**config.mk**
```make
export PLATFORM = ihp-sg13g2
export DESIGN_NAME = dreg_share_arbiter
export DESIGN_NICKNAME = d
export VERILOG_FILES = /design/src/rtl/dreg_share_pkg.sv /design/src/rtl/dreg_en.sv /design/src/rtl/dreg_share_arbiter.sv
export SDC_FILE = /design/constraint.sdc
export NUM_CORES = 1
export LEC_CHECK = 0
export BUFFER_PORTS_ARGS = -buffer_cell sg13g2_buf_2
export CORE_MARGIN = 20
export CORE_UTILIZATION = 51
export CTS_BUF_LIST = sg13g2_buf_4 sg13g2_buf_8 sg13g2_buf_16
export DETAILED_ROUTE_END_ITERATION = 8
export GPL_TIMING_DRIVEN = 1
export HOLD_SLACK_MARGIN = 0.1
export MAX_ROUTING_LAYER = Metal4
export PLACE_DENSITY = 0.95
export SKIP_CTS_REPAIR_TIMING = 1
export SLEW_MARGIN = 20
export SYNTH_ARGS = -nofsm -noshare
export SYNTH_HDL_FRONTEND = slang
export SYNTH_SLANG_ARGS = --single-unit
```
**constraint.sdc**
```tcl
create_clock -name clk -period 2.29 [get_ports clk]
set_clock_uncertainty 0.15 [all_clocks]
set_input_delay 0.3435 -clock clk [delete_from_list [all_inputs] [get_ports clk]]
set_output_delay 0.3435 -clock clk [all_outputs]
set_load 0.005 [all_outputs]
```
**src/rtl/dreg_share_pkg.sv**
```systemverilog
// Shared types and helpers for the shared D-register arbiter.
// Holds the FSM state encoding, a width helper and the round-robin pick.
package dreg_share_pkg;

  typedef enum logic {
    IDLE  = 1'b0,
    GRANT = 1'b1
  } state_e;

  // Widest requester vector the round-robin pick handles.
  localparam int MAX_REQ = 8;

  // Bit width needed to index n items, never less than one bit.
  function automatic int clog2w(input int n);
    return (n <= 2) ? 1 : $clog2(n);
  endfunction

  // First asserted request at or after 'start', wrapping modulo n.
  // Returns 0 when nothing is requested; callers gate on |req.
  function automatic logic [2:0] rr_pick(input logic [MAX_REQ-1:0] req,
                                         input logic [2:0]         start,
                                         input int                 n);
    logic [2:0] win;
    logic       found;
    int         idx;
    win   = '0;
    found = 1'b0;
    for (int i = 0; i < MAX_REQ; i++) begin
      idx = (int'(start) + i) % n;
      if (!found && (i < n) && req[idx[2:0]]) begin
        win   = idx[2:0];
        found = 1'b1;
      end
    end
    return win;
  endfunction

endpackage

```
**src/rtl/dreg_en.sv**
```systemverilog
// Plain enabled D flip-flop bank with asynchronous active-low reset.
module dreg_en #(
  parameter int WIDTH = 8
) (
  input  logic             clk_i,
  input  logic             rst_ni,
  input  logic             en_i,
  input  logic [WIDTH-1:0] d_i,
  output logic [WIDTH-1:0] q_o
);

  logic [WIDTH-1:0] q_q;

  // Load on enable, clear immediately on reset.
  always_ff @(posedge clk_i or negedge rst_ni) begin
    if (!rst_ni)   q_q <= '0;
    else if (en_i) q_q <= d_i;
  end

  assign q_o = q_q;

endmodule

```
**src/rtl/dreg_share_arbiter.sv**
```systemverilog
// Round-robin arbiter sharing one WIDTH-bit register among NREQ producers.
// The grant is registered; the granted slice loads into q at the close of
// each GRANT cycle. The owner may lock to keep back-to-back writes.
// Optional: define DREG_SHARE_LOCK_TIMEOUT_EN to cap a locked run at
// MAX_LOCK consecutive grant cycles.
module dreg_share_arbiter
  import dreg_share_pkg::*;
#(
  parameter int NREQ     = 4,
  parameter int WIDTH    = 8,
  parameter int MAX_LOCK = 8
) (
  input  logic                    clk,
  input  logic                    reset,
  input  logic [NREQ-1:0]         req,
  input  logic [NREQ-1:0]         lock,
  input  logic [NREQ*WIDTH-1:0]   d,
  output logic [NREQ-1:0]         gnt,
  output logic [$clog2(NREQ)-1:0] owner,
  output logic [WIDTH-1:0]        q,
  output logic                    q_upd
);

  localparam int IW = clog2w(NREQ);

  state_e            state_q, state_d;
  logic [IW-1:0]     owner_q, owner_d;
  logic [IW-1:0]     ptr_q, ptr_d;     // next search start
  logic [NREQ-1:0]   gnt_q, gnt_d;
  logic              upd_q;
  logic [IW-1:0]     pick;
  logic [IW-1:0]     pick_nxt;
  logic              any_req;
  logic              hold;
  logic              expire;
  logic              load_en;
  logic [WIDTH-1:0]  d_sel;

  assign any_req  = |req;
  assign pick     = IW'(rr_pick(8'(req), 3'(ptr_q), NREQ));
  assign pick_nxt = (pick == IW'(NREQ-1)) ? '0 : pick + 1'b1;

`ifdef DREG_SHARE_LOCK_TIMEOUT_EN
  localparam int CW = clog2w(MAX_LOCK + 1);
  logic [CW-1:0] cnt_q, cnt_d;

  // The current GRANT cycle is the MAX_LOCK-th of this owner's run.
  assign expire = (cnt_q == CW'(MAX_LOCK - 1));

  // Count consecutive held grant cycles; any fresh arbitration or IDLE clears.
  always_comb begin
    cnt_d = '0;
    if ((state_q == GRANT) && hold) cnt_d = cnt_q + 1'b1;
  end

  // Lock run counter register.
  always_ff @(posedge clk or negedge reset) begin
    if (!reset) cnt_q <= '0;
    else        cnt_q <= cnt_d;
  end
`else
  logic unused_max_lock;
  assign unused_max_lock = (MAX_LOCK > 0);
  assign expire = 1'b0;
`endif

  // Owner keeps the register only while it both locks and requests.
  assign hold = lock[owner_q] & req[owner_q] & ~expire;

  // State, grant and pointer registers.
  always_ff @(posedge clk or negedge reset) begin
    if (!reset) begin
      state_q <= IDLE;
      owner_q <= '0;
      ptr_q   <= '0;
      gnt_q   <= '0;
      upd_q   <= 1'b0;
    end else begin
      state_q <= state_d;
      owner_q <= owner_d;
      ptr_q   <= ptr_d;
      gnt_q   <= gnt_d;
      upd_q   <= load_en;
    end
  end

  // Next-state: arbitrate from IDLE or straight out of GRANT (no bubble).
  always_comb begin
    state_d = state_q;
    owner_d = owner_q;
    ptr_d   = ptr_q;
    gnt_d   = '0;
    case (state_q)
      IDLE: begin
        if (any_req) begin
          state_d = GRANT;
          owner_d = pick;
          ptr_d   = pick_nxt;
          gnt_d   = NREQ'(1) << pick;
        end
      end
      GRANT: begin
        if (hold) begin
          gnt_d = gnt_q;
        end else if (any_req) begin
          owner_d = pick;
          ptr_d   = pick_nxt;
          gnt_d   = NREQ'(1) << pick;
        end else begin
          state_d = IDLE;
        end
      end
      default: state_d = IDLE;
    endcase
  end

  // Outputs: every GRANT cycle commits the owner's slice, even if req dropped.
  always_comb begin
    load_en = (state_q == GRANT);
    d_sel   = d[int'(owner_q)*WIDTH +: WIDTH];
  end

  dreg_en #(.WIDTH(WIDTH)) u_q (
    .clk_i  (clk),
    .rst_ni (reset),
    .en_i   (load_en),
    .d_i    (d_sel),
    .q_o    (q)
  );

  assign gnt   = gnt_q;
  assign owner = owner_q;
  assign q_upd = upd_q;

endmodule

```
== Word-level counts from Yosys, hierarchy flattened ==
Index checks and enable logic that the tools add are counted.

* Logic and storage cells: 66
* Register bits: 18
* Output and inout bits: 15
* Input bits: 42

* Shift operators: 2
* Equal/unequal tests: 2
* Bitwise gates (word level): 5
* Order comparisons: 5
* Reductions and logical operators: 10
* Multiplexer cells: 32
* $add $sub $neg: 4

{| class="wikitable"
|+ Operator list
! cell !! number
|-
| $shiftx 32x6->8 || 1
|-
| $mux 2 || 9
|-
| $lt 3x4->1 const B || 3
|-
| $mux 1 || 11
|-
| $bmux 1 s3 || 3
|-
| $mux 4 || 2
|-
| $pmux 2 s2 || 2
|-
| $pmux 4 s2 || 1
|-
| $bmux 1 s2 || 3
|-
| $reduce_or 2->1 || 3
|-
| $add 2x1->2 const B || 2
|-
| $add 2x2->2 const B || 2
|-
| $lt 2x4->1 const B || 1
|-
| $reduce_or 4->1 || 1
|-
| $shl 1x2->4 const A || 1
|-
| $and 1x1->1 const A || 3
|-
| $logic_and 1x1->1 || 3
|-
| $logic_not 1->1 || 3
|-
| $lt 2x3->1 const B || 1
|-
| $eq 2x2->1 const B || 1
|-
| $ne 2x2->1 const B || 1
|-
| $pmux 1 s2 || 1
|-
| $and 1x1->1 || 1
|-
| $not 1->1 || 1
|}

== Logic depth before layout (Yosys ltp) ==
Gate-level depths: netlist (run 1).

* Depth in word-level cells: 18
* Depth in mapped cells: 6
* Mapped depth without buffers: 5

== By module ==
Synthesis (run 1) repeated with hierarchy kept, for this count alone.

* Cells, all modules: 93
* Area, all modules: 2004.9 sq um

{| class="wikitable"
|+ Modules (own cells, without submodules)
! module !! times used !! area an instance (sq um) !! cells an instance !! seq. area each (sq um)
|-
| dreg_share_arbiter || 1 || 1422.5 || 76 || 489.9
|-
| dreg_en || 1 || 582.4 || 17 || 391.9
|}

== Least setup slack after synthesis (run 1) ==
Ideal clock, no wire load.

* Kind: input port to flip-flop
* Start: in lock[3]
* End: reg owner_q[1] (netlist: owner[1])
* Cell stages on the path: 6
* Arrival: 918 ps
* Slack: 1095 ps
* Required time: 2014 ps
* Setup time: 126 ps
* Path buffers: 1
* Cell sequence: nand2_1 -> mux4_1 -> nand2b_2 -> buf_8 -> and2_1 -> o21ai_1

* Word-level cells in the longest chain between the ends: 4

{| class="wikitable"
|+ RTL lines
! what !! RTL line !! source
|-
| from (decl) || dreg_share_arbiter.sv:16 || <nowiki>input logic [NREQ-1:0] lock,</nowiki>
|-
| $bmux 1 s2 || dreg_share_arbiter.sv:68 || <nowiki>assign hold = lock[owner_q] & req[owner_q] & ~expire;</nowiki>
|-
| $mux 1 (not written as such) || dreg_share_arbiter.sv:68 ||
|-
| $and 1x1->1 || dreg_share_arbiter.sv:68 ||
|-
| $ne 2x2->1 (no line) || - ||
|-
| to (signal assigned) || dreg_share_arbiter.sv:80 || <nowiki>owner_q <= owner_d;</nowiki>
|-
| to (decl) || dreg_share_arbiter.sv:27 || <nowiki>logic [IW-1:0] owner_q, owner_d;</nowiki>
|}

No other way between the ends. The select of a mux whose other input is x is not followed.
A chain may end at the register's enable or synchronous reset.

== Final worst setup path (run 1) ==
* Start: reg owner_q[0] (netlist: owner[0])
* End: out owner[0]

{| class="wikitable"
|+ RTL lines
! what !! RTL line !! source
|-
| to (decl) || dreg_share_arbiter.sv:19 || <nowiki>output logic [$clog2(NREQ)-1:0] owner,</nowiki>
|}

No word-level cell between the ends.

==> summary.txt, run 1 <==
Crit path time final -> 1419 ps
Hold Path End -> gnt[1]
H-Tree Depth -> 2
RSZ-0062 raised after global routing -> no
Critical path required time -> 1800 ps
Worst VDD drop -> 0.007669 V
Critical Path Sink Type -> output pin
Hold Fails Final Rpt -> 0
Period Utilization, post-route -> 61.98%
Clk buf depth -> 2
Top_reg_cell synth -> dfrbpq_1
Seq/Total Area, Yosys -> 44.92%
Routed WL per cell -> 31.41 um
Io pins -> 57
Leakage -> 0.08118 uW
Post-Syn Instances -> 92
CTS buffer count -> 5
Root buf cell -> buf_4
DRC -> 0
CP max-delay cell -> buf_1
DRT Wirelength -> 4932 um
Worst-path clk slew -> 40 ps
Post-detail-place hpwl -> 4333 um
Worst-path cell chain -> buf_1 -> buf_2
Synth Cell Area -> 0.001963 mm^2
Final #Nets -> 199
Reg2reg end -> u_q.q_o[4]
Starting DRT DRC Count -> 94
Reg2reg path depth -> 3
Syn-to-layout area delta -> 26.06%
Placed Area -> 0.002391 mm^2
Share of cells above drive strength 1 -> 40.13%
Setup ws final -> 870.7 ps
Status -> completed
TNS Setup -> 0 ps
Chip height -> 102.0 um
Hold path depth -> 2
Clk sink count -> 18
Mapped Nets -> 134
Final setup fails -> 0
Die area -> 0.01041 mm^2
Number of max-fanout violations in the final report -> 0
Seq cells post-synth -> 18
Unique masters post-synth -> 24
Tot GR Track Use -> 9.168%
Routed vias -> 1004
HP Class -> reg2reg
Tapcell count -> 0
Critical path launch point type -> flop
CTS tree -> done
Ys Warns -> 1
# diodes -> 0
Crit Path Max Fanout -> 8
Remaining Overflow, GRT -> 0
Total core area -> 0.003484 mm^2
Power density over cell area -> 550.3 mW/mm^2
Die width -> 102.0 um
Max-slew violation count -> 0
Critical R2R Launch -> owner[0]
Final instance area -> 0.002475 mm^2
Routability cong. -> 0.6777
Max Clock Freq -> 0.7046 GHz
CP arrival -> 930 ps
Avg Vias per Cell -> 6.395
Setup WS pre-CTS -> 855.4 ps
CP peak stage delay -> 330 ps
Insertion delay to the later sink of the worst-skew pair -> 180 ps
Min-delay src -> gnt[1]
Row count -> 15
Total Power -> 1362 uW
Global-route wire length before repair -> 7164 um
CP Class -> reg2out
Headroom to the max-slew limit -> 85.82%
Port bufs -> 56
DRT Pass-1 Iters -> 4
Initial core utilization -> 56.35%
MaxCap Viol Count -> 0
Largest net degree at the start of global routing -> 9
Fillcell total -> 165
R2R Setup Slk -> 980 ps
Tightest Pin Transition -> 355.6 ps
Detail Route Antenna Nets -> 0
Syn Area/Cell -> 21.34 um^2
Initial antenna violation count -> 0
Vias in the first global route -> 968
==> cell usage after synthesis (2+ instances only) <==
cell | number | area [um^2]
dfrbpq_1 | 18 | 881.8
mux4_1 | 9 | 342.9
nand2_1 | 9 | 65.32
o21ai_1 | 9 | 81.65
mux2_1 | 8 | 145.2
inv_1 | 7 | 38.10
a21oi_1 | 6 | 54.43
buf_8 | 3 | 70.76
a21o_1 | 2 | 25.40
and2_1 | 2 | 18.14
nand2b_1 | 2 | 18.14
nand3_1 | 2 | 18.14
nand3b_1 | 2 | 25.40
nor2_1 | 2 | 14.52
nor3_1 | 2 | 18.14
==> cells by family after synthesis <==
family / count (synthesis) / share of synthesized area (%)
compound gates: 18 / 8.778
buf+inv: 12 / 8.595
flops: 18 / 44.92
mux: 18 / 25.88
simple gates: 26 / 11.83
==> registers in the layout, summed over array words and instances, names as in the netlist <==
name / count
q_upd: 1
load_en: 1
ptr_q: 2
u_q.q_o: 8
gnt: 4
owner: 2
==> placed cells by master, fill, tap and decap left out, drive strengths merged <==
master and n:
a21oi 6, a21o 2, dfrbpq 18, or2 1, and2 2, mux4 9, inv 9, nor4 1
nor3 2, nand2 9, mux2 9, nand3b 2, o21ai 9, nand3 2, nor2b 1, nand2b 3
buf 68, a22oi 1, nor2 2, nand4 1
==> per-layer routing <==
metal	GRT usage [%]	wire length [um]
Metal3	7.716	1640
Metal4	0.3244	354
Metal5	-	0
Metal2	19.97	2937
==> worst max-delay path by stage <==
stage | startpoint | end | cells after the start
floorplan | lock[3] | owner[1] | 6
global placement | req[3] | gnt[2] | 6
detailed placement | req[3] | gnt[2] | 6
CTS | owner[0] | owner[0] | 2
global route | owner[0] | owner[0] | 2
finish | owner[0] | owner[0] | 2
==> report_power, final <==
group	internal (uW)	switching, uW	total (uW)
Clock	82.6	68.9	152
Combinational	323	210	534
Sequential	608	69.0	677
==> through the flow <==
step                utilization [%]  cells  hold slack (ps)
global route                  71.04    157            162.7
detailed placement            68.65    150            141.6
CTS                           71.04    157            153.5
floorplan                         -     92            61.82
global placement              68.65    150            141.2
finish                        71.04    157            151.5
==> area by class of cell <==
class | instances | area (um^2) | area share [%]
clock buffers | 5 | 72.58 | 2.933
clock inverters | 2 | 10.89 | 0.4399
inverters | 7 | 38.10 | 1.540
multi-input cells | 62 | 912.6 | 36.88
flip-flops and latches | 18 | 881.8 | 35.63
repair buffers | 63 | 558.8 | 22.58
==> worst max-delay path, delay by kind of cell, from the launching register on <==
| family | cells | cell delay [ps] |
|---|---|---|
| buffers and inverters | 2 | 500 |
| flip-flops | 1 | 240 |
Power figures use the tool's default switching activity.
==> inputs of run 2 (changes only) <==
--- a/config.mk
+++ b/config.mk
@@ -7,13 +7,13 @@
 export LEC_CHECK = 0
 export BUFFER_PORTS_ARGS = -buffer_cell sg13g2_buf_2
 export CORE_MARGIN = 20
-export CORE_UTILIZATION = 51
+export CORE_UTILIZATION = 48
 export CTS_BUF_LIST = sg13g2_buf_4 sg13g2_buf_8 sg13g2_buf_16
 export DETAILED_ROUTE_END_ITERATION = 8
 export GPL_TIMING_DRIVEN = 1
 export HOLD_SLACK_MARGIN = 0.1
 export MAX_ROUTING_LAYER = Metal4
-export PLACE_DENSITY = 0.95
+export PLACE_DENSITY = 0.93
 export SKIP_CTS_REPAIR_TIMING = 1
 export SLEW_MARGIN = 20
 export SYNTH_ARGS = -nofsm -noshare
==> constraint.sdc (replaced) <==
create_clock -name clk -period 1.39 [get_ports clk]
set_clock_uncertainty 0.15 [all_clocks]
set_input_delay 0.2085 -clock clk [delete_from_list [all_inputs] [get_ports clk]]
set_output_delay 0.2085 -clock clk [all_outputs]
set_load 0.005 [all_outputs]
==> summary.txt, run 2 (synthesis gave the netlist of run 1 again) <==
Share of cells above drive strength 1 -> 39.13% (-1.0 points)
Remaining Overflow, GRT -> 0 (unchanged)
Clk buf depth -> 2 (unchanged)
DRT Pass-1 Iters -> 4 (unchanged)
Crit Path Max Fanout -> 7 (-1)
Root buf cell -> buf_4
Critical path required time -> 1290 ps (-510 ps)
Global-route wire length before repair -> 7027 um (-1.9%)
Power density over cell area -> 888.7 mW/mm^2 (+61%)
CP arrival -> 1110 ps (+180 ps)
TNS Setup -> 0 ps (unchanged)
Tightest Pin Transition -> 307.5 ps (-48.12 ps)
Port bufs -> 56 (unchanged)
Die area -> 0.01081 mm^2 (+3.8%)
Routability cong. -> 0.6699 (-1.2%)
Status -> completed
Post-detail-place hpwl -> 4038 um (-6.8%)
# diodes -> 0 (unchanged)
Max Clock Freq -> 0.8248 GHz
Clk sink count -> 18 (unchanged)
Largest net degree at the start of global routing -> 9 (unchanged)
Hold Fails Final Rpt -> 0 (unchanged)
Initial antenna violation count -> 0 (unchanged)
DRC -> 0 (unchanged)
Tot GR Track Use -> 8.513% (-0.65 points)
CTS buffer count -> 5 (unchanged)
Tapcell count -> 0 (unchanged)
Final setup fails -> 0 (unchanged)
Insertion delay to the later sink of the worst-skew pair -> 180 ps (about the same)
Starting DRT DRC Count -> 79 (-16%)
Number of max-fanout violations in the final report -> 0 (unchanged)
Leakage -> 0.09892 uW (+22%)
Headroom to the max-slew limit -> 87.74% (+1.9 points)
Critical Path Sink Type -> flop
CTS tree -> done
Die width -> 104.0 um (+1.9%)
Worst VDD drop -> 0.003973 V (-48%)
MaxCap Viol Count -> 0 (unchanged)
Row count -> 16 (+1)
Critical path launch point type -> flop
Io pins -> 57 (unchanged)
Worst-path clk slew -> 40 ps (about the same)
HP Class -> in2reg
Total Power -> 2233 uW (+64%)
Routed WL per cell -> 29.58 um (-5.8%)
Avg Vias per Cell -> 5.975 (-6.6%)
Most common cell after layout, fill and taps aside -> buf_2
Chip height -> 104.0 um (+1.9%)
H-Tree Depth -> 2 (unchanged)
Max reg flops -> 8 (unchanged)
Period Utilization, post-route -> 87.23%
CP Class -> reg2reg
DRT Wirelength -> 4762 um (-3.4%)
Syn-to-layout area delta -> 28.00%
Detail Route Antenna Nets -> 0 (unchanged)
Max-slew violation count -> 0 (unchanged)
Routed vias -> 962 (-4.2%)
Crit path time final -> 1212 ps
Fillcell total -> 193 (+17%)
Final #Nets -> 203 (+2.0%)
RSZ-0062 raised after global routing -> no
Vias in the first global route -> 957 (-1.1%)
Commonest cells after routing, fill and taps aside -> buf_2, dfrbpq_1, buf_1
Total core area -> 0.003832 mm^2 (+10%)
Initial core utilization -> 51.23% (-5.1 points)
[run 2: critical path, stage by stage (launching register included)]
cell      delay (ps)
dfrbpq_1         250
nand2b_1         100
a21oi_1           70
nor3_1           270
nand2_1          130
o21ai_1          110
[run 2: report_power, final]
group	total [uW]	internal, uW	switching (uW)
Clock	251	136	115
Sequential	1100	1000	103
Combinational	878	543	335
[run 2: final cells by class]
| class | instances | area, um^2 | area share [%] |
|---|---|---|---|
| Timing Repair Buffer | 67 | 596.9 | 23.75 |
| Inverter | 7 | 38.10 | 1.516 |
| Clock inverter | 2 | 10.89 | 0.4332 |
| Clock buffer | 5 | 72.58 | 2.888 |
| Sequential cell | 18 | 881.8 | 35.09 |
| Multi-Input combinational cell | 62 | 912.6 | 36.32 |
[run 2: final timing paths]
check | cells past startpoint | endpoint | slack (ps) | startpoint
min in group asynchronous | 2 | u_q.q_o[5] | 470 | reset
worst max register to register | 5 | gnt[3] | 180 | ptr_q[1]
worst min register to register | 2 | gnt[1] | 160 | gnt[1]
worst max-delay path | 5 | gnt[3] | 180 | ptr_q[1]
worst min-delay path | 3 | gnt[0] | 110 | req[0]
max in group asynchronous | 3 | gnt[1] | 330 | reset
[run 2: per-layer routing]
layer	routed length [um]	vias up	GRT usage, %	share of wire [%]
Metal1	-	495	-	-
Metal4	116	0	0	2.4
Metal3	1752	25	8.073	37
Metal2	2894	442	17.62	61
Metal5	0	-	-	0
[run 2: per-stage QoR]
step,hold slack [ps],instance area [um^2],setup slack (ps),cells,utilization [%]
finish,106.3,2513,177.5,161,65.58
global route,114.2,2513,99.91,161,65.58
CTS,74.47,2497,173.8,160,65.15
detailed placement,143.8,2413,108.5,153,62.97
global placement,137.5,2413,154.0,153,62.97
floorplan,61.82,1963,234.3,92,-
==> inputs of run 3 (changes only) <==
--- a/config.mk
+++ b/config.mk
@@ -12,7 +12,6 @@
 export DETAILED_ROUTE_END_ITERATION = 8
 export GPL_TIMING_DRIVEN = 1
 export HOLD_SLACK_MARGIN = 0.1
-export MAX_ROUTING_LAYER = Metal4
 export PLACE_DENSITY = 0.93
 export SKIP_CTS_REPAIR_TIMING = 1
 export SLEW_MARGIN = 20
==> summary.txt, run 3 (synthesis gave the netlist of run 1 again) <==
Status -> completed
Clk sink count -> 18 (unchanged)
Initial antenna violation count -> 0 (unchanged)
Insertion delay to the later sink of the worst-skew pair -> 180 ps (about the same)
Period Utilization, post-route -> 88.27% (+1.0 points)
Share of cells above drive strength 1 -> 39.13% (unchanged)
HP Class -> in2reg
Worst-path clk slew -> 40 ps (about the same)
Total core area -> 0.003832 mm^2 (unchanged)
Worst VDD drop -> 0.003985 V (+0.30%)
Worst path top cell family by delay -> simple AND/OR/NAND/NOR gates
Power density over cell area -> 889.7 mW/mm^2 (+0.12%)
Max-slew violation count -> 0 (unchanged)
TNS Setup -> 0 ps (unchanged)
Final #Nets -> 203 (unchanged)
Crit Path Max Fanout -> 7 (unchanged)
Leakage -> 0.09892 uW (unchanged)
Total Power -> 2236 uW (+0.12%)
Worst-path cell chain -> nand2b_1 -> a21oi_1 -> nor3_1 -> nand2_1 -> o21ai_1
CP max-delay cell -> nor3_1
Grt Metal2 use -> 17.67% (+0.046 points)
H-Tree Depth -> 2 (unchanged)
Die width -> 104.0 um (unchanged)
Largest net degree at the start of global routing -> 9 (unchanged)
DRT Pass-1 Iters -> 4 (unchanged)
DRT Wirelength -> 4776 um (+0.29%)
CTS tree -> done
Cells after DPL -> 153 (unchanged)
Initial core utilization -> 51.23% (unchanged)
Final cell count without fillers -> 161 (unchanged)
WL Metal4 -> 96 um (-17%)
Vias in the first global route -> 951 (-0.63%)
DRC -> 0 (unchanged)
Metal4 track demand over resource -> 0% (unchanged)
Starting DRT DRC Count -> 63 (-20%)
Routed vias -> 969 (+0.73%)
Critical Path Sink Type -> flop
Tot GR Track Use -> 6.101% (-2.4 points)
Hold Fails Final Rpt -> 0 (unchanged)
Critical path required time -> 1290 ps (about the same)
Io pins -> 57 (unchanged)
Chip height -> 104.0 um (unchanged)
Row count -> 16 (unchanged)
CP arrival -> 1130 ps (+20 ps)
Commonest cells after routing, fill and taps aside -> buf_2, dfrbpq_1, buf_1
Max reg flops -> 8 (unchanged)
MaxCap Viol Count -> 0 (unchanged)
Final setup fails -> 0 (unchanged)
Detail Route Antenna Nets -> 0 (unchanged)
Hold Slack -> 107.9 ps (+1.637 ps)
Buffers & Inverters on Critical Path -> 0 (unchanged)
CP peak stage delay -> 280 ps (about the same)
Global-route wire length before repair -> 7012 um (-0.21%)
Number of max-fanout violations in the final report -> 0 (unchanged)
Routability cong. -> 0.5396 (-19%)
Headroom to the max-slew limit -> 87.48% (-0.26 points)
Fillcell total -> 193 (unchanged)
Tightest Pin Transition -> 314.0 ps (+6.472 ps)
Port bufs -> 56 (unchanged)
CTS buffer count -> 5 (unchanged)
Remaining Overflow, GRT -> 0 (unchanged)
Max Clock Freq -> 0.8150 GHz (-1.2%)
Most common cell after layout, fill and taps aside -> buf_2
Tapcell count -> 0 (unchanged)
Clk buf depth -> 2 (unchanged)
Layer carrying the most global-route usage -> Metal2
Post-detail-place hpwl -> 4038 um (unchanged)
Crit path time final -> 1227 ps (+14.47 ps)
Die area -> 0.01081 mm^2 (unchanged)
# diodes -> 0 (unchanged)
Syn-to-layout area delta -> 28.00% (unchanged)
Routed WL per cell -> 29.66 um (+0.29%)
Metal3 Usage GRT -> 8.073% (unchanged)
CP Class -> reg2reg
Metal3 Wirelength -> 1749 um (-0.17%)
Metal2 WL -> 2930 um (+1.2%)
Root buf cell -> buf_4
RSZ-0062 raised after global routing -> no
Critical path launch point type -> flop
Avg Vias per Cell -> 6.019 (+0.73%)
run 3: cell counts in the layout (fill, tap and decap cells not counted):
No cell type changed its count.
run 3: final cells by class:
cell class | count | area [um^2] | area share (%)
clock buffers | 5 | 72.58 | 2.888
clock inverters | 2 | 10.89 | 0.4332
inverters | 7 | 38.10 | 1.516
multi-input cells | 62 | 912.6 | 36.32
flip-flops and latches | 18 | 881.8 | 35.09
repair buffers | 67 | 596.9 | 23.75
run 3: final timing paths:
path / startpoint / endpoint / slack [ps] / depth (start not counted)
setup / recovery: ptr_q[1] / gnt[3] / 160 / 5
hold / removal: req[0] / gnt[0] / 110 / 3
setup reg to reg: ptr_q[1] / gnt[3] / 160 / 5
hold reg to reg: gnt[1] / gnt[1] / 160 / 2
max in group asynchronous: reset / gnt[1] / 340 / 3
min in group asynchronous: reset / u_q.q_o[5] / 470 / 2
run 3: power breakdown:
group          switching (uW)  internal, uW  total, uW
clock network             116           136        252
registers                 103          1000       1100
logic                     336           543        880
total                     555          1680       2240
run 3: through the flow:
stage | instance area (um^2) | worst slack, ps | utilization [%]
2_1_floorplan | 1963 | 234.3 | -
3_3_place_gp | 2413 | 154.0 | 62.97
3_5_place_dp | 2413 | 108.5 | 62.97
4_1_cts | 2497 | 173.8 | 65.15
5_1_grt | 2513 | 99.91 | 65.58
6_report | 2513 | 163.1 | 65.58
run 3: worst register-to-register path, stage delays in order (launching register included):
cell	delay (ps)
dfrbpq_1	250
nand2b_1	100
a21oi_1	70
nor3_1	280
nand2_1	130
o21ai_1	120
run 3: layer usage:
layer / vias to the layer above / part of all wire, %
Metal3: 26 / 37
Metal4: 0 / 2.0
Metal2: 450 / 61
Metal5: - / 0
Metal1: 493 / -
